$ cat config.mk
export PLATFORM = ihp-sg13g2
export DESIGN_NAME = quad_gen_mmio_flat
export DESIGN_NICKNAME = d
export VERILOG_FILES = /design/src/rtl/quad_gen_mmio_if.sv /design/src/rtl/quad_gen_mmio.sv /design/src/flat_wrapper.sv
export SDC_FILE = /design/constraint.sdc
export NUM_CORES = 1
export LEC_CHECK = 0
export ABC_AREA = 0
export ABC_CLOCK_PERIOD_IN_PS = 2670
export BUFFER_PORTS_ARGS = -buffer_cell sg13g2_buf_2
export CAP_MARGIN = 25
export CORE_AREA = 18 18 199 202
export CTS_CLUSTER_SIZE = 5
export DETAILED_ROUTE_END_ITERATION = 10
export DIE_AREA = 0 0 217 220
export PLACE_DENSITY = 0.7
export SLEW_MARGIN = 0
export SYNTH_ARGS = -nofsm -noshare
export SYNTH_HDL_FRONTEND = slang
export SYNTH_SLANG_ARGS = --single-unit
$ cat constraint.sdc
create_clock -name clk -period 2.67 [get_ports clk]
set_input_delay 0.4005 -clock clk [delete_from_list [all_inputs] [get_ports clk]]
set_output_delay 0.4005 -clock clk [all_outputs]
set_load 0.05 [all_outputs]
$ cat src/rtl/quad_gen_mmio_if.sv
// MMIO bus bundle for the quadrature generator: byte address, write/read strobes, data.
// Latency: bus_rdata is valid one clock after the cycle that carries bus_re.
// Backpressure: none; every access completes in a single cycle.
//
// Ports (master view): bus_addr[31:0], bus_we, bus_re, bus_wdata[31:0] out; bus_rdata[31:0] in.
interface quad_gen_mmio_if;
  logic [31:0] bus_addr;
  logic        bus_we;
  logic        bus_re;
  logic [31:0] bus_wdata;
  logic [31:0] bus_rdata;

  modport master (
    output bus_addr, bus_we, bus_re, bus_wdata,
    input  bus_rdata
  );

  modport slave (
    input  bus_addr, bus_we, bus_re, bus_wdata,
    output bus_rdata
  );
endinterface

$ cat src/rtl/quad_gen_mmio.sv
// MMIO quadrature generator: walks enc_a/enc_b through the Gray sequence, N edges or forever.
// Latency: reads return 1 clock after bus_re; the first edge lands PERIOD clocks after START.
// Backpressure: none; bus accepts every cycle, START while busy is dropped.
//
// Ports: clk, reset (sync, active-high), bus (slave modport of quad_gen_mmio_if),
//        enc_a / enc_b registered quadrature outputs.
module quad_gen_mmio #(
  parameter int PERIOD_W = 16
) (
  input  logic            clk,
  input  logic            reset,
  quad_gen_mmio_if.slave  bus,
  output logic            enc_a,
  output logic            enc_b
);

  localparam logic [7:0] A_CTRL   = 8'h00;
  localparam logic [7:0] A_STATUS = 8'h04;
  localparam logic [7:0] A_STEPS  = 8'h08;
  localparam logic [7:0] A_PERIOD = 8'h0C;
  localparam logic [7:0] A_REMAIN = 8'h10;
  localparam logic [7:0] A_PHASE  = 8'h14;

  typedef enum logic {IDLE, RUN} state_t;

  state_t              state, state_nxt;
  logic                enable, cont, done, dir, run_cont;
  logic [31:0]         steps, remain;
  logic [PERIOD_W-1:0] period, run_period, timer;

  logic [7:0]          addr;
  logic                ctrl_wr;
  logic                start_go, abort_go, edge_go, last_edge;
  logic [PERIOD_W-1:0] period_eff;
  logic [31:0]         steps_mag;
  logic [31:0]         rd_mux;
  logic                unused_addr;

  assign addr        = bus.bus_addr[7:0];
  assign unused_addr = ^bus.bus_addr[31:8];
  assign ctrl_wr     = bus.bus_we && (addr == A_CTRL);
  assign period_eff  = (period == '0) ? PERIOD_W'(1) : period;
  // Two's-complement magnitude; 0x80000000 maps onto itself, i.e. 2^31 unsigned.
  assign steps_mag   = steps[31] ? (~steps + 32'd1) : steps;

  // Next-state and per-cycle strobes. Abort beats a coincident timer expiry.
  always_comb begin
    state_nxt = state;
    start_go  = 1'b0;
    abort_go  = 1'b0;
    edge_go   = 1'b0;
    last_edge = 1'b0;
    case (state)
      IDLE: begin
        if (ctrl_wr && bus.bus_wdata[1] && !bus.bus_wdata[2] && bus.bus_wdata[0] &&
            ((steps != 32'd0) || bus.bus_wdata[3])) begin
          start_go  = 1'b1;
          state_nxt = RUN;
        end
      end
      RUN: begin
        if (ctrl_wr && (bus.bus_wdata[2] || !bus.bus_wdata[0])) begin
          abort_go  = 1'b1;
          state_nxt = IDLE;
        end else if (timer == PERIOD_W'(1)) begin
          edge_go = 1'b1;
          if (!run_cont && (remain == 32'd1)) begin
            last_edge = 1'b1;
            state_nxt = IDLE;
          end
        end
      end
      default: state_nxt = IDLE;
    endcase
  end

  always_comb begin
    rd_mux = 32'd0;
    case (addr)
      A_CTRL:   rd_mux = {28'd0, cont, 2'b00, enable};
      A_STATUS: rd_mux = {29'd0, dir, done, (state == RUN)};
      A_STEPS:  rd_mux = steps;
      A_PERIOD: rd_mux = {{(32-PERIOD_W){1'b0}}, period};
      A_REMAIN: rd_mux = remain;
      A_PHASE:  rd_mux = {30'd0, enc_a, enc_b};
      default:  rd_mux = 32'd0;
    endcase
  end

  always_ff @(posedge clk) begin
    if (reset) begin
      state         <= IDLE;
      bus.bus_rdata <= 32'd0;
      enc_a         <= 1'b0;
      enc_b         <= 1'b0;
      enable        <= 1'b0;
      cont          <= 1'b0;
      steps         <= 32'd0;
      period        <= PERIOD_W'(1);
      done          <= 1'b0;
      dir           <= 1'b0;
      remain        <= 32'd0;
      run_cont      <= 1'b0;
      run_period    <= PERIOD_W'(1);
      timer         <= PERIOD_W'(1);
    end else begin
      state <= state_nxt;
      if (bus.bus_re) bus.bus_rdata <= rd_mux;

      // Register writes land regardless of run state; STEPS/PERIOD only matter at START.
      if (ctrl_wr) begin
        enable <= bus.bus_wdata[0];
        cont   <= bus.bus_wdata[3];
      end
      if (bus.bus_we && (addr == A_STEPS))  steps  <= bus.bus_wdata;
      if (bus.bus_we && (addr == A_PERIOD)) period <= bus.bus_wdata[PERIOD_W-1:0];

      if (start_go) begin
        dir        <= steps[31];
        remain     <= steps_mag;
        run_cont   <= bus.bus_wdata[3];
        run_period <= period_eff;
        timer      <= period_eff;
        done       <= 1'b0;
      end else if ((state == RUN) && !abort_go) begin
        if (edge_go) begin
          timer <= run_period;
          // Forward 00->10->11->01: A takes ~B, B takes A. Reverse is the inverse step.
          if (dir) begin
            enc_a <= enc_b;
            enc_b <= ~enc_a;
          end else begin
            enc_a <= ~enc_b;
            enc_b <= enc_a;
          end
          if (!run_cont) remain <= remain - 32'd1;
          if (last_edge) done <= 1'b1;
        end else begin
          timer <= timer - PERIOD_W'(1);
        end
      end
    end
  end

endmodule
$ cat src/flat_wrapper.sv
// flat-port wrapper written by rule: the top's interface ports become plain ports
module quad_gen_mmio_flat 
#(
  parameter int PERIOD_W = 16
)
  (clk, reset, enc_a, enc_b, bus_bus_addr, bus_bus_we, bus_bus_re, bus_bus_wdata, bus_bus_rdata);
  quad_gen_mmio_if bus_i ();
  input  logic clk;
  input  logic reset;
  output logic enc_a;
  output logic enc_b;
  input wire logic [$bits(bus_i.bus_addr)-1:0] bus_bus_addr;
  input wire logic [$bits(bus_i.bus_we)-1:0] bus_bus_we;
  input wire logic [$bits(bus_i.bus_re)-1:0] bus_bus_re;
  input wire logic [$bits(bus_i.bus_wdata)-1:0] bus_bus_wdata;
  output wire logic [$bits(bus_i.bus_rdata)-1:0] bus_bus_rdata;
  assign bus_i.bus_addr = bus_bus_addr;
  assign bus_i.bus_we = bus_bus_we;
  assign bus_i.bus_re = bus_bus_re;
  assign bus_i.bus_wdata = bus_bus_wdata;
  assign bus_bus_rdata = bus_i.bus_rdata;
  quad_gen_mmio #(.PERIOD_W(PERIOD_W)) u_core (.clk(clk), .reset(reset), .bus(bus_i), .enc_a(enc_a), .enc_b(enc_b));
endmodule
$ cat ihp-sg13g2_excerpts/config.mk
# Excerpt of ihp-sg13g2/config.mk
# A value set with ?= is a default, which the design's own settings replace.
export DONT_USE_CELLS += \
sg13g2_lgcp_1 \
sg13g2_sighold \
sg13g2_slgcp_1 \
sg13g2_dfrbp_2
export IO_PLACER_V ?= Metal2
export IO_PLACER_H ?= Metal3
export CORE_MARGIN ?= 17.5
export PLACE_DENSITY ?= 0.65
export MIN_ROUTING_LAYER    ?= Metal2
export MAX_ROUTING_LAYER    ?= Metal5
$ cat ihp-sg13g2_excerpts/tech.lef
# Excerpt of ihp-sg13g2/lef/sg13g2_tech.lef
LAYER Metal1
  TYPE ROUTING ;
  DIRECTION HORIZONTAL ;
  PITCH 0.42 ;
  WIDTH 0.16 ;
END Metal1
LAYER Metal2
  TYPE ROUTING ;
  DIRECTION VERTICAL ;
  PITCH 0.48 ;
  WIDTH 0.20 ;
END Metal2
LAYER Metal3
  TYPE ROUTING ;
  DIRECTION HORIZONTAL ;
  PITCH 0.42 ;
  WIDTH 0.20 ;
END Metal3
LAYER Metal4
  TYPE ROUTING ;
  DIRECTION VERTICAL ;
  PITCH 0.48 ;
  WIDTH 0.20 ;
END Metal4
LAYER Metal5
  TYPE ROUTING ;
  DIRECTION HORIZONTAL ;
  PITCH 0.42 ;
  WIDTH 0.20 ;
END Metal5
# Excerpt of ihp-sg13g2/lef/sg13g2_stdcell.lef
SITE CoreSite
  CLASS CORE ;
  SIZE 0.48 BY 3.78 ;
END CoreSite
$ cat ihp-sg13g2_excerpts/setRC.tcl
# Excerpt of ihp-sg13g2/setRC.tcl
# Resistance in kohm and capacitance in pF, per um of wire. Final timing uses extracted values instead.
set_layer_rc -layer Metal2 -resistance 2.53519E-03 -capacitance 1.69121E-04
set_layer_rc -layer Metal3 -resistance 1.54329E-03 -capacitance 1.82832E-04
set_layer_rc -layer Metal4 -resistance 6.31424E-04 -capacitance 1.66454E-04
set_layer_rc -layer Metal5 -resistance 6.84051E-04 -capacitance 8.57431E-05
set_wire_rc -signal -resistance 2.07259E-03 -capacitance 1.73072E-04
set_wire_rc -clock -resistance 2.48603E-03 -capacitance 1.44812E-04
$ cat ihp-sg13g2_excerpts/cells.lib
/* Excerpt of the cell library that the flow read, with its values unchanged. It holds, for a
   selection of cell families, the type with the most instances after synthesis of run 1. Some cells
   of the worst setup path after layout of run 1 are included. Delay tables are given for some arcs
   of that path. Where several tables fit an arc's edges, the slowest sets its delay; tables that
   set no delay on this path are left out. Other cells, attributes and tables are omitted. */
/* ihp-sg13g2/lib/sg13g2_stdcell_typ_1p20V_25C.lib */
library (sg13g2_stdcell_typ_1p20V_25C) {
  delay_model : table_lookup;
  capacitive_load_unit (1,pf);
  leakage_power_unit : "1pW";
  time_unit : "1ns";
  voltage_unit : "1V";
  nom_temperature : 25;
  nom_voltage : 1.2;
  operating_conditions (sg13g2_stdcell_typ_1p20V_25C) {
    process : 1;
    temperature : 25;
    voltage : 1.2;
  }
  lu_table_template (TIMING_DELAY_7x7ds1) {
    variable_1 : input_net_transition;
    variable_2 : total_output_net_capacitance;
  }
  cell (sg13g2_a21oi_1) {
    area : 9.072;
    cell_leakage_power : 114.477;
    pin (Y) {
      direction : "output";
      function : "!((A1*A2)+B1)";
      max_capacitance : 0.3;
    }
    pin (A1) {
      direction : "input";
      capacitance : 0.00301392;
    }
    pin (A2) {
      direction : "input";
      capacitance : 0.00304949;
    }
    pin (B1) {
      direction : "input";
      capacitance : 0.00287829;
    }
  }
  cell (sg13g2_buf_8) {
    area : 23.5872;
    pin (X) {
      direction : "output";
      function : "A";
      max_capacitance : 2.4;
      timing () {
        related_pin : "A";
        timing_sense : positive_unate;
        timing_type : combinational;
        cell_rise (TIMING_DELAY_7x7ds1) {
          index_1 ("0.0186, 0.0966, 0.174, 0.3294, 0.6408, 1.263, 2.5074");
          index_2 ("0.001, 0.1872, 0.312, 0.5184, 0.864, 1.44, 2.4");
          values ( \
            "0.0558704, 0.128711, 0.172578, 0.244419, 0.365035, 0.565099, 0.898737", \
            "0.0936785, 0.167695, 0.211413, 0.283443, 0.403843, 0.604508, 0.938082", \
            "0.118276, 0.194256, 0.23788, 0.309986, 0.430223, 0.630608, 0.964049", \
            "0.153844, 0.234287, 0.277558, 0.348997, 0.468887, 0.668695, 1.00243", \
            "0.202884, 0.292883, 0.335451, 0.406911, 0.526009, 0.725633, 1.05896", \
            "0.269509, 0.377137, 0.419155, 0.489546, 0.608051, 0.806617, 1.13888", \
            "0.359444, 0.487487, 0.536873, 0.606497, 0.725066, 0.923544, 1.25452" \
          );
        }
      }
    }
    pin (A) {
      direction : "input";
      capacitance : 0.00856578;
    }
  }
  cell (sg13g2_dfrbpq_1) {
    area : 48.9888;
    cell_leakage_power : 510.516;
    pin (Q) {
      direction : "output";
      function : "IQ";
      max_capacitance : 0.3;
    }
    pin (CLK) {
      direction : "input";
      capacitance : 0.00276968;
    }
    pin (D) {
      direction : "input";
      capacitance : 0.00141962;
    }
    pin (RESET_B) {
      direction : "input";
      capacitance : 0.00508666;
    }
    ff (IQ,IQN) {
      clear : "RESET_B'";
      clocked_on : "CLK";
      next_state : "D";
    }
  }
  cell (sg13g2_nand2_1) {
    area : 7.2576;
    cell_leakage_power : 81.2456;
    pin (Y) {
      direction : "output";
      function : "!(A*B)";
      max_capacitance : 0.3;
    }
    pin (A) {
      direction : "input";
      capacitance : 0.00288593;
    }
    pin (B) {
      direction : "input";
      capacitance : 0.00297812;
    }
  }
  cell (sg13g2_nor2_1) {
    area : 7.2576;
    cell_leakage_power : 82.9235;
    pin (Y) {
      direction : "output";
      function : "!(A+B)";
      max_capacitance : 0.3;
    }
    pin (A) {
      direction : "input";
      capacitance : 0.00304068;
    }
    pin (B) {
      direction : "input";
      capacitance : 0.00291906;
    }
  }
  cell (sg13g2_o21ai_1) {
    area : 9.072;
    cell_leakage_power : 126.64;
    pin (Y) {
      direction : "output";
      function : "!((A1+A2)*B1)";
      max_capacitance : 0.3;
      timing () {
        related_pin : "B1";
        timing_sense : negative_unate;
        timing_type : combinational;
        when : "(!A1 * A2)";
        cell_fall (TIMING_DELAY_7x7ds1) {
          index_1 ("0.0186, 0.0966, 0.174, 0.3294, 0.6408, 1.263, 2.5074");
          index_2 ("0.001, 0.0234, 0.039, 0.0648, 0.108, 0.18, 0.3");
          values ( \
            "0.0305325, 0.125421, 0.189685, 0.295857, 0.473533, 0.769475, 1.2627", \
            "0.0513187, 0.164905, 0.230136, 0.336448, 0.514298, 0.81075, 1.30396", \
            "0.0623565, 0.198658, 0.268314, 0.376429, 0.554242, 0.850408, 1.34397", \
            "0.0764785, 0.250706, 0.332275, 0.450627, 0.633447, 0.929889, 1.42266", \
            "0.0946925, 0.325776, 0.429484, 0.57201, 0.778373, 1.08925, 1.58432", \
            "0.116567, 0.429012, 0.565673, 0.750947, 1.00547, 1.36629, 1.89842", \
            "0.139551, 0.558188, 0.747135, 0.995308, 1.33004, 1.78661, 2.42144" \
          );
        }
      }
    }
    pin (A1) {
      direction : "input";
      capacitance : 0.00337155;
    }
    pin (A2) {
      direction : "input";
      capacitance : 0.0033406;
    }
    pin (B1) {
      direction : "input";
      capacitance : 0.00320963;
    }
  }
}
The excerpt's cells in the synthesized netlist of run 1
Instances and area: nand2_1 (count 166, area of all instances 1204.8 µm²); dfrbpq_1 (count 152, area of all instances 7446.3 µm²); a21oi_1 (count 122, area of all instances 1106.8 µm²); o21ai_1 (count 95, area of all instances 861.8 µm²); nor2_1 (count 76, area of all instances 551.6 µm²); buf_8 (count 8, area of all instances 188.7 µm²); other types (29) (count 426, area of all instances 4712.8 µm²); all cells (count 1045, area of all instances 16072.8 µm²).

Slew, load and delay along the final worst setup path of run 1
Extracted parasitics: loads include the wires, and delays are computed at the effective capacitance, not at the whole load.

Path kind: reg-to-reg. Launch clock arrival: 0.3718 ns.

Arc by arc: dfrbpq_1 (pins CLK -> Q, transitions rise -> fall, wire delay to the input 0.0000 ns, input slew 0.0246 ns, load capacitance 0.0323 pF, cell delay 0.2314 ns, output arrival 0.6033 ns); nor4_2 (pins A -> Y, transitions fall -> rise, wire delay to the input 0.0004 ns, input slew 0.1044 ns, load capacitance 0.0229 pF, cell delay 0.2700 ns, output arrival 0.8738 ns); nand3_1 (pins B -> Y, transitions rise -> fall, wire delay to the input 0.0005 ns, input slew 0.2451 ns, load capacitance 0.0146 pF, cell delay 0.2115 ns, output arrival 1.0858 ns); nor4_2 (pins D -> Y, transitions fall -> rise, wire delay to the input 0.0002 ns, input slew 0.1642 ns, load capacitance 0.0130 pF, cell delay 0.1771 ns, output arrival 1.2631 ns); a21o_1 (pins A2 -> X, transitions rise -> rise, wire delay to the input 0.0002 ns, input slew 0.1772 ns, load capacitance 0.0320 pF, cell delay 0.2392 ns, output arrival 1.5025 ns); buf_2 (pins A -> X, transitions rise -> rise, wire delay to the input 0.0002 ns, input slew 0.1393 ns, load capacitance 0.0410 pF, cell delay 0.1693 ns, output arrival 1.6720 ns); buf_8 (pins A -> X, transitions rise -> rise, wire delay to the input 0.0009 ns, input slew 0.0940 ns, load capacitance 0.0370 pF, cell delay 0.1064 ns, output arrival 1.7794 ns); buf_1 (pins A -> X, transitions rise -> rise, wire delay to the input 0.0012 ns, input slew 0.0339 ns, load capacitance 0.0196 pF, cell delay 0.1108 ns, output arrival 1.8913 ns); o21ai_1 (pins B1 -> Y, transitions rise -> fall, wire delay to the input 0.0002 ns, input slew 0.0874 ns, load capacitance 0.0042 pF, cell delay 0.0646 ns, output arrival 1.9561 ns); o21ai_1 (pins A2 -> Y, transitions fall -> rise, wire delay to the input 0.0000 ns, input slew 0.0499 ns, load capacitance 0.0040 pF, cell delay 0.0915 ns, output arrival 2.0476 ns); and2_1 (pins B -> X, transitions rise -> rise, wire delay to the input 0.0000 ns, input slew 0.0782 ns, load capacitance 0.0040 pF, cell delay 0.1037 ns, output arrival 2.1513 ns).

Arrival: 2.1514 ns. Data required time: 2.9276 ns. Slack: 0.7762 ns.

==> results of run 1 <==
through the flow:
step | instance area (um^2) | utilization, % | hold WS (ns)
final | 19100 | 58.2 | 0.199
after detailed placement | 17500 | 53.5 | 0.293
after global routing | 19100 | 58.2 | 0.162
after CTS | 19100 | 58.2 | 0.162
after floorplan | 17200 | - | 0.271
after global placement | 17500 | 53.5 | 0.286
flip-flops by register name, indices dropped and copies added, names as in the netlist:
name	count
u_core.timer	16
u_core.dir	1
u_core.enc_a	1
u_core.run_period	16
u_core.remain	32
u_core.period	16
u_core.enable	1
u_core.cont	1
u_core.run_cont	1
u_core.done	1
u_core.bus.bus_rdata	32
u_core.steps	32
u_core.enc_b	1
u_core.state	1
cell type report:
type	instances	area, um^2	share of cell area (%)
clock inverters	8	43.5	0.228
clock buffers	49	1500	7.89
inverters	23	125	0.657
repair buffers	175	1430	7.50
flip-flops and latches	152	7450	39.0
multi-input cells	767	7420	38.9
tie cells	152	1100	5.78
logic make-up (layout without fill, tap and decap cells):
logic type	after synthesis	count (layout)	share of synthesized area (%)
simple gates	433	433	23.9
compound gates	266	266	16.0
flops	152	152	46.3
buf+inv	125	255	7.48
xor+xnor	61	61	5.51
mux	7	7	0.790
other cells	1	152	0.0452
cell usage after synthesis (25+ instances only):
library cell,number
nor2_1,76
xnor2_1,50
dfrbpq_1,152
o21ai_1,95
nand3_1,30
nand2_1,166
and2_1,32
buf_1,49
a22oi_1,26
a21oi_1,122
nor4_1,25
worst paths after layout:
kind                                to  slack, ns  cells past startpoint
setup / recovery       u_core.timer[7]       0.78                     10
hold / removal        u_core.steps[26]       0.20                      3
setup reg to reg       u_core.timer[7]       0.78                     10
hold reg to reg   u_core.run_period[9]       0.30                      2
worst max-delay path, stage by stage, from the launching register on:
cell	delay (ns)
dfrbpq_1	0.23
nor4_2	0.27
nand3_1	0.21
nor4_2	0.18
a21o_1	0.24
buf_2	0.17
buf_8	0.11
buf_1	0.11
o21ai_1	0.06
o21ai_1	0.09
and2_1	0.10
power groups by stage:
stage	clock network [mW]	registers, mW	logic, mW
finish	2.58	3.12	0.226
global route	2.72	3.12	0.252
CTS	2.61	3.12	0.223
detailed placement	0	3.14	0.222
global placement	0	3.14	0.220
floorplan	0	3.18	0.115
metal layers:
| metal | track usage, % | vias to the layer above | routed length [um] |
|---|---|---|---|
| Metal4 | 0.0653 | 3 | 1250 |
| Metal2 | 24.4 | 3522 | 17500 |
| Metal5 | 0 | - | 12 |
| Metal1 | - | 4104 | - |
| Metal3 | 14.6 | 197 | 14600 |
==> impl_results.md, run 1 <==
* Status: complete, but fails checks
* Failing checks: fanout limit
* Clk network pwr share at about 44%
* CTS Buf Count at between 40 and 50
* Comb power frac at approximately 3.8%
* Placed cell count at between 1,000 and 1,500
* Max-Slew Margin vs Limit at roughly 83%
* Min cycle time layout at approximately 1.9 ns
* IO Pins at approximately 100
* Post-CTS resize count at 0
* FF+latch count, synth at 152
* GR Util All Layers at 9.49%
* Setup repair bufs after CTS at 0
* Worst-Skew Late Latency at 0.38 ns
* CTS tree: built
* Internal at around 5.0 mW
* Max-fanout violation count at 1
* Setup violators final at 0
* Hold Crit Class: in2reg
* Vias in the first global route at approximately 8,000
* IO buf count at slightly below 80
* CP Max Fanout at 7
* Hold Violations, Final at 0
* Synth Area per Inst at about 15 um^2
* Global-route wire length before repair at approximately 53,000 um
* Die height at 220 um
* H-tree depth at 5
* ANT nets after route at 0
* CP Launch Point: u_core.steps[18]
* Worst hold start: bus_bus_wdata[26]
* Vias at 7,826
* Overflow after GRT at 0
* Wirelength per Cell at 25.1 um
* Final worst setup slack at between 0.7 and 0.8 ns
* Ys Warns at 1
* Pre-CTS setup slack at around 0.44 ns
* Number of diodes at 0
* Net Sw Power at 0.970 mW
* Largest net degree at the start of global routing at 17
* Leading area contributor after synthesis: dfrbpq_1
* Worst IR Drop VDD at between 5 and 6 mV
* DRC at 0
* Core ar. at about 0.033 mm^2
* Synth Flop Type: dfrbpq_1
* Post-DP HPWL at approximately 26,000 um
* CTS sink cnt at between 150 and 200
* Seq/Total Area, Yosys at 46.3%
* R2R Path Start: u_core.steps[18]
* Worst EP arrival at around 2.2 ns
* Clock transition at the registers of the reported paths at 0.03 ns
* Detail-routed via count per cell at a little under 6
* # Taps at 0
* Root Buffer: buf_8
* Initial antenna violation count at 0
* Fin nets at about 1,400
* Drt pass-1 iters at 4
* P&R area growth vs syn at 18.6%
* Sequential share of power at between 50 and 60%
* Filler cells at roughly 1,800
* Longest Clk Path Bufs at 3
* Die ar. at between 0.04 and 0.05 mm^2
* RSZ-0062 raised after global routing: false
* Netlist cell types at 35
* Most frequent cells in the layout: 166 x nand2_1, 152 x dfrbpq_1, 152 x tiehi
* Share of layout cells above drive strength 1 at between 10% and 20%
* Worst Setup Start Kind: flop
* Max frequency at 528 MHz
* Critical Path Sink Type: flop
* Max Slew Vio Count at 0
* Worst clock skew at slightly below 0.009 ns
* Tcrit/Tclk final at a little under three quarters
* Row cnt at 48
* Leak Pwr at approximately 950 nW
* Top cell type's share of synthesized area at between 40% and 50%
* Max Cap Viol at 0
* Total power at just under 6 mW
* Cells after Synth at between 1,000 and 1,500
* Setup TNS at 0 ns
* Iter 0 DRT Violations at roughly 430
* Post-Syn Area at 0.0161 mm^2
* Setup CP Type: reg2reg
* Top cells by area, synth: dfrbpq_1 46%, nand2_1 7.5%, a21oi_1 6.9%, o21ai_1 5.4%, xnor2_1 4.5%
* Initial Util at 49.1%
* Worst Path Required at 2.93 ns
* Horiz. Die Dim at between 200 and 250 um
* Sw Ratio at about 16%
* Cts hold-fix bufs at 0
* GPL Wtd Cong at ~0.49
* Actual slew at the worst max-slew pin at roughly 0.42 ns
* Commonest non-fill, non-tap cell in the layout: nand2_1
* WL final at roughly 33,000 um
* Finished Layout Cells at roughly 1,300
* Power Dens Cells at just over 300 mW/mm^2
Note: power is estimated with default switching activity, not from simulation.
==> run 2: changes to the inputs <==
--- a/config.mk
+++ b/config.mk
@@ -6,7 +6,7 @@
 export NUM_CORES = 1
 export LEC_CHECK = 0
 export ABC_AREA = 0
-export ABC_CLOCK_PERIOD_IN_PS = 2670
+export ABC_CLOCK_PERIOD_IN_PS = 1760
 export BUFFER_PORTS_ARGS = -buffer_cell sg13g2_buf_2
 export CAP_MARGIN = 25
 export CORE_AREA = 18 18 199 202
==> constraint.sdc (replaced) <==
create_clock -name clk -period 1.76 [get_ports clk]
set_input_delay 0.264 -clock clk [delete_from_list [all_inputs] [get_ports clk]]
set_output_delay 0.264 -clock clk [all_outputs]
set_load 0.05 [all_outputs]
==> run 2 against run 1 <==
- the run still ends with fanout limit unresolved
- non-clock buffer count is 45 higher
- combinational power is 57% higher
- count of clock-buffer cells in the layout stayed put
- clock power is 52% higher
- critical path type unchanged
- critical endpoint is now u_core.remain[30]
- highest routed layer unchanged
==> impl_results.md, run 2 (synthesis results as in run 1) <==
* Most frequent cells in the layout: 166 x nand2_1, 152 x dfrbpq_1, 152 x tiehi (unchanged)
* Initial antenna violation count at 0 (unchanged)
* H-tree depth at 5 (unchanged)
* Horiz. Die Dim at 217 um (unchanged)
* Dpl cell area at 0.0180 mm^2 (was 0.0175 mm^2)
* Pre-CTS setup slack at 0.0347 ns (was 0.437 ns)
* Final core utilization at 59.9% (was 58.2%)
* Worst clock skew at 0.00669 ns (was 0.00894 ns)
* Core ar. at 0.0327 mm^2 (unchanged)
* Number of diodes at 0 (unchanged)
* Max layer used: Metal5 (unchanged)
* Longest Clk Path Bufs at 3 (unchanged)
* IO Pins at 102 (unchanged)
* CP Max Fanout at 6 (was 7)
* Detail-routed via count per cell at 5.82 (was 5.90)
* Biggest regs: u_core.bus.bus_rdata x32, u_core.remain x32, u_core.steps x32 (unchanged)
* Max Slew Vio Count at 0 (unchanged)
* Max-fanout violation count at 1 (unchanged)
* Setup CP Type: reg2reg (unchanged)
* Initial Util at 49.1% (unchanged)
* Setup violators final at 0 (unchanged)
* Design Area, Final at 0.0196 mm^2 (was 0.0191 mm^2)
* Tcrit/Tclk final at 94.0% (was 70.9%)
* Wirelength per Cell at 25.3 um (was 25.1 um)
* Worst EP arrival at 1.89 ns (was 2.15 ns)
* Max frequency at 604 MHz (was 528 MHz)
* Min cycle time layout at 1.66 ns (was 1.89 ns)
* Metal3 Routed Length at 14,800 um (was 14,600 um)
* Iter 0 DRT Violations at 536 (was 433)
* CTS sink cnt at 152 (unchanged)
* Worst-case reg-to-reg path depth at 7 (was 10)
* Status: complete, but fails checks (unchanged)
* Commonest non-fill, non-tap cell in the layout: nand2_1 (unchanged)
* Crit path cell chain: or4_1 -> or3_1 -> or4_1 -> nor4_1 -> xor2_1 -> nor2_1 -> nor3_1 (was nor4_2 -> nand3_1 -> nor4_2 -> a21o_1 -> buf_2 -> buf_8 -> buf_1 -> o21ai_1 -> o21ai_1 -> and2_1)
* Largest net degree at the start of global routing at 17 (unchanged)
* Root Buffer: buf_8 (unchanged)
* IO buf count at 77 (unchanged)
* Hold Crit Class: in2reg (unchanged)
* Metal4 routed WL at 1280 um (was 1250 um)
* Hold Crit Depth at 3 (unchanged)
* ANT nets after route at 0 (unchanged)
* Worst path slowest cell: or4_1 (was nor4_2)
* Share of layout cells above drive strength 1 at 13.1% (was 11.1%)
* Worst Path Required at 2.00 ns (was 2.93 ns)
* Worst IR Drop VDD at 7.91 mV (was 5.10 mV)
* P&R area growth vs syn at 22.0% (was 18.6%)
* Die ar. at 0.0477 mm^2 (unchanged)
* Worst Setup Start Kind: flop (unchanged)
* Leak Pwr at 919 nW (was 949 nW)
* Global-route wire length before repair at 53,700 um (was 53,000 um)
* Max Cap Viol at 0 (unchanged)
* Critical Path Sink Type: flop (unchanged)
* Vias at 7,974 (was 7,826)
* GPL Wtd Cong at 0.490 (about the same)
* Vias in the first global route at 7,949 (was 7,993)
* Post-DP HPWL at 26,800 um (was 25,800 um)
* Clock transition at the registers of the reported paths at 0.03 ns (about the same)
* Total power at 9.01 mW (was 5.93 mW)
* DRC at 0 (unchanged)
* # Taps at 0 (unchanged)
* Final worst setup slack at 0.105 ns (was 0.776 ns)
* Hold Violations, Final at 0 (unchanged)
* Worst-Skew Late Latency at 0.37 ns (was 0.38 ns)
* CTS tree: built (unchanged)
* Actual slew at the worst max-slew pin at 0.380 ns (was 0.419 ns)
* Metal2 WL at 18,600 um (was 17,500 um)
* CTS Buf Count at 49 (unchanged)
* Drt pass-1 iters at 5 (was 4)
* Crit-path max cell delay at 0.31 ns (was 0.27 ns)
* Fin nets at 1,433 (was 1,388)
* WL final at 34,700 um (was 33,300 um)
* Failing checks: fanout limit (unchanged)
* GR Util All Layers at 9.65% (was 9.49%)
* Most common cell on crit path: or4_1
* Power Dens Cells at 459 mW/mm^2 (was 311 mW/mm^2)
* Setup TNS at 0 ns (unchanged)
* Max-Slew Margin vs Limit at 84.8% (was 83.3%)
* Die height at 220 um (unchanged)
* Row cnt at 48 (unchanged)
* Overflow after GRT at 0 (unchanged)
## run 2: changes by cell type in the layout (fill, tap and decap cells not counted)
cell and change:
buf_1 +20, buf_8 +6, and4_2 +1, buf_4 +4
buf_2 +15, nor4_2 +6, nor4_1 -6, and4_1 -1
## run 2: power by group
group          switching, mW  total [mW]  internal, mW
combinational          0.249       0.354         0.105
sequential            0.0150        4.73          4.71
clock                   1.22        3.92          2.71
## run 2: worst max-delay path: cells and delay by family (launching register included)
family / cells / cell delay [ns]
xor gates and xnor gates: 1 / 0.16
DFF: 1 / 0.22
and+or+nand+nor: 6 / 1.15
## run 2: path summary, 6_finish.rpt
path                          endpoint  slack, ns                 start
setup / recovery     u_core.remain[30]       0.10     u_core.remain[12]
hold / removal        u_core.steps[16]       0.06     bus_bus_wdata[16]
setup reg to reg     u_core.remain[30]       0.10     u_core.remain[12]
hold reg to reg   u_core.run_period[5]       0.30  u_core.run_period[5]
## run 2: metal layers
metal | global-route usage, % | up-vias
Metal5 | 0 | -
Metal1 | - | 4207
Metal4 | 0.121 | 4
Metal3 | 14.8 | 204
Metal2 | 25.0 | 3559
## run 2: area by class of cell
type / count / area, um^2
fill: 1799 / 13100
clock buffer: 49 / 1500
sequential: 152 / 7450
clock inverter: 8 / 43.5
multi-input combinational: 767 / 7480
timing repair buffer: 220 / 1910
tie: 152 / 1100
inverter: 23 / 125
## run 2: what timing repair did
item,4_1_cts,5_1_grt
setup buffers,0,5
setup endpoints to repair,0,43
gates resized for setup,0,7
hold buffers,0,0
## run 2: through the flow
stage | hold slack, ns | cells
2_1_floorplan | 0.271 | 1196
3_3_place_gp | 0.289 | 1309
3_5_place_dp | 0.294 | 1309
4_1_cts | 0.0372 | 1366
5_1_grt | 0.0363 | 1371
6_report | 0.0596 | 1371
==> run 3: changes to the inputs <==
--- a/config.mk
+++ b/config.mk
@@ -7,13 +7,13 @@
 export LEC_CHECK = 0
 export ABC_AREA = 0
 export ABC_CLOCK_PERIOD_IN_PS = 1760
-export BUFFER_PORTS_ARGS = -buffer_cell sg13g2_buf_2
 export CAP_MARGIN = 25
 export CORE_AREA = 18 18 199 202
 export CTS_CLUSTER_SIZE = 5
 export DETAILED_ROUTE_END_ITERATION = 10
 export DIE_AREA = 0 0 217 220
-export PLACE_DENSITY = 0.7
+export DONT_BUFFER_PORTS = 1
+export PLACE_DENSITY = 0.66
 export SLEW_MARGIN = 0
 export SYNTH_ARGS = -nofsm -noshare
 export SYNTH_HDL_FRONTEND = slang
==> run 3 against run 2 <==
- the flow finishes with violations (hold timing, fanout limit)
- register-to-register slack about the same
- clock power about the same
- hold slack got worse by 0.088 ns
- utilization decreased by 0.60 points
- critical path depth increased by 2
- count of clock-buffer cells in the layout unchanged
- first-iteration DRC count decreased by 26%
- die area unchanged
- sequential share of layout area increased by 0.39 points
- design area decreased by 1.0%
- final cell count decreased by 4.3%
- largest cell class is now sequential cells
==> impl_results.md, run 3 (synthesis results as in run 1) <==
* RSZ-0062 raised after global routing: false
* IO buf count at 0 (was 77)
* Root Buffer: buf_8 (unchanged)
* Max-Slew Margin vs Limit at 87.4% (was 84.8%)
* Worst EP arrival at 1.94 ns (was 1.89 ns)
* # Taps at 0 (unchanged)
* Wirelength per Cell at 27.3 um (was 25.3 um)
* Max-fanout violation count at 1 (unchanged)
* Pre-CTS setup slack at 0.0519 ns (was 0.0347 ns)
* Leak Pwr at 937 nW (was 919 nW)
* Worst Path Required at 2.02 ns (was 2.00 ns)
* Worst IR Drop VDD at 10.6 mV (was 7.91 mV)
* Clock transition at the registers of the reported paths at 0.03 ns (about the same)
* Total power at 8.96 mW (was 9.01 mW)
* Sw Ratio at 16.1% (was 16.4%)
* Horiz. Die Dim at 217 um (unchanged)
* Die height at 220 um (unchanged)
* Max frequency at 594 MHz (was 604 MHz)
* Final core utilization at 59.3% (was 59.9%)
* Iter 0 DRT Violations at 398 (was 536)
* Initial antenna violation count at 0 (unchanged)
* Biggest regs: u_core.bus.bus_rdata x32, u_core.remain x32, u_core.steps x32 (unchanged)
* Max Cap Viol at 0 (unchanged)
* Finished Layout Cells at 1,312 (was 1,371)
* ANT nets after route at 0 (unchanged)
* IO Pins at 102 (unchanged)
* Die ar. at 0.0477 mm^2 (unchanged)
* R2R Path Start: u_core.timer[5] (was u_core.remain[12])
* Initial Util at 49.1% (unchanged)
* Status: complete, but fails checks (unchanged)
* DRC at 0 (unchanged)
* GPL Wtd Cong at 0.496 (was 0.490)
* Share of layout cells above drive strength 1 at 7.47% (was 13.1%)
* Comb power frac at 2.8% (was 3.9%)
* Number of diodes at 0 (unchanged)
* Setup CP Type: in2reg (was reg2reg)
* Max Slew Vio Count at 0 (unchanged)
* Min cycle time layout at 1.68 ns (was 1.66 ns)
* Overflow after GRT at 0 (unchanged)
* CP Launch Point: bus_bus_addr[6] (was u_core.remain[12])
* Vias in the first global route at 7,894 (was 7,949)
* P&R area growth vs syn at 20.8% (was 22.0%)
* Hold Crit Class: in2reg (unchanged)
* GR Util All Layers at 9.97% (was 9.65%)
* Worst-case reg-to-reg path depth at 8 (was 7)
* Vias at 7,868 (was 7,974)
* Drt pass-1 iters at 5 (unchanged)
* Hold Crit Depth at 1 (was 3)
* Row cnt at 48 (unchanged)
* Worst Setup Start Kind: input pin (was flop)
* Post-DP HPWL at 26,200 um (was 26,800 um)
* Clk network pwr share at 43.8% (was 43.6%)
* Power Dens Cells at 462 mW/mm^2 (was 459 mW/mm^2)
* Failing checks: hold timing, fanout limit (was fanout limit)
* Worst clock skew at 0.0111 ns (was 0.00669 ns)
* WHS at -0.0285 ns (was 0.0596 ns)
* Critical Path Sink Type: flop (unchanged)
* Fin nets at 1,374 (was 1,433)
* Hold Violations, Final at 28 (was 0)
* Global-route wire length before repair at 55,100 um (was 53,700 um)
* CP Max Fanout at 8 (was 6)
* Detail-routed via count per cell at 6.00 (was 5.82)
* Setup violators final at 0 (unchanged)
* Commonest non-fill, non-tap cell in the layout: nand2_1 (unchanged)
* CTS sink cnt at 152 (unchanged)
* Worst hold start: reset (was bus_bus_wdata[16])
* Worst-Skew Late Latency at 0.37 ns (about the same)
* Internal at 7.52 mW (was 7.53 mW)
* Longest Clk Path Bufs at 3 (unchanged)
* Core ar. at 0.0327 mm^2 (unchanged)
* H-tree depth at 5 (unchanged)
* Sequential share of power at 53.4% (was 52.5%)
* CTS tree: built (unchanged)
* Final worst setup slack at 0.0766 ns (was 0.105 ns)
* Actual slew at the worst max-slew pin at 0.316 ns (was 0.380 ns)
* Net Sw Power at 1.44 mW (was 1.48 mW)
* Tcrit/Tclk final at 95.6% (was 94.0%)
* Setup TNS at 0 ns (unchanged)
* WL final at 35,800 um (was 34,700 um)
* Most frequent cells in the layout: 166 x nand2_1, 152 x dfrbpq_1, 152 x tiehi (unchanged)
* Largest net degree at the start of global routing at 78 (was 17)
* Placed cell count at 1,208 (was 1,309)
* CTS Buf Count at 49 (unchanged)
[run 3: final cells by class]
cell class | instances | area, um^2
clock buffer | 49 | 1500
clock inverter | 8 | 43.5
fill | 1799 | 13300
inverter | 23 | 125
multi-input combinational | 767 | 7440
sequential | 152 | 7450
tie | 152 | 1100
timing repair buffer | 161 | 1760
[run 3: metrics by stage]
stage | cell area, um^2 | hold WS, ns
4_1_cts | 19200 | 0.000156
3_5_place_dp | 17100 | 0.293
6_report | 19400 | -0.0285
2_1_floorplan | 17200 | 0.271
3_3_place_gp | 17100 | 0.288
5_1_grt | 19400 | 0.00252
[run 3: power by group through the flow]
stage / sequential (mW) / combinational [mW] / clock [mW]
global placement: 4.83 / 0.172 / 0
finish: 4.79 / 0.247 / 3.93
CTS: 4.79 / 0.227 / 3.95
floorplan: 4.82 / 0.175 / 0
detailed placement: 4.83 / 0.174 / 0
global route: 4.79 / 0.274 / 4.10
[run 3: critical path, stage by stage]
cell,delay (ns)
nor4_2,0.23
and2_1,0.16
and2_1,0.16
nor2b_2,0.18
and2_1,0.17
buf_1,0.21
nand2_1,0.12
a21oi_1,0.07
dlygate4sd3_1,0.37
[run 3: final timing paths]
path | to | slack, ns
max reg2reg | u_core.remain[23] | 0.11
min | u_core.steps[16] | -0.03
max | u_core.steps[27] | 0.08
min reg2reg | u_core.run_period[2] | 0.29
[run 3: repair_timing]
| action | CTS | global route |
|---|---|---|
| setup buffers | 0 | 3 |
| gates resized for setup | 0 | 5 |
| setup endpoints to repair | 0 | 43 |
| hold buffers | 37 | 7 |
| hold endpoints to repair | 32 | 8 |
[run 3: layer usage]
layer | wire length (um) | track usage (%) | vias up
Metal5 | 19 | 0 | -
Metal4 | 1210 | 0.0653 | 2
Metal3 | 15000 | 14.9 | 199
Metal2 | 19500 | 26.2 | 3574
Metal1 | - | - | 4093
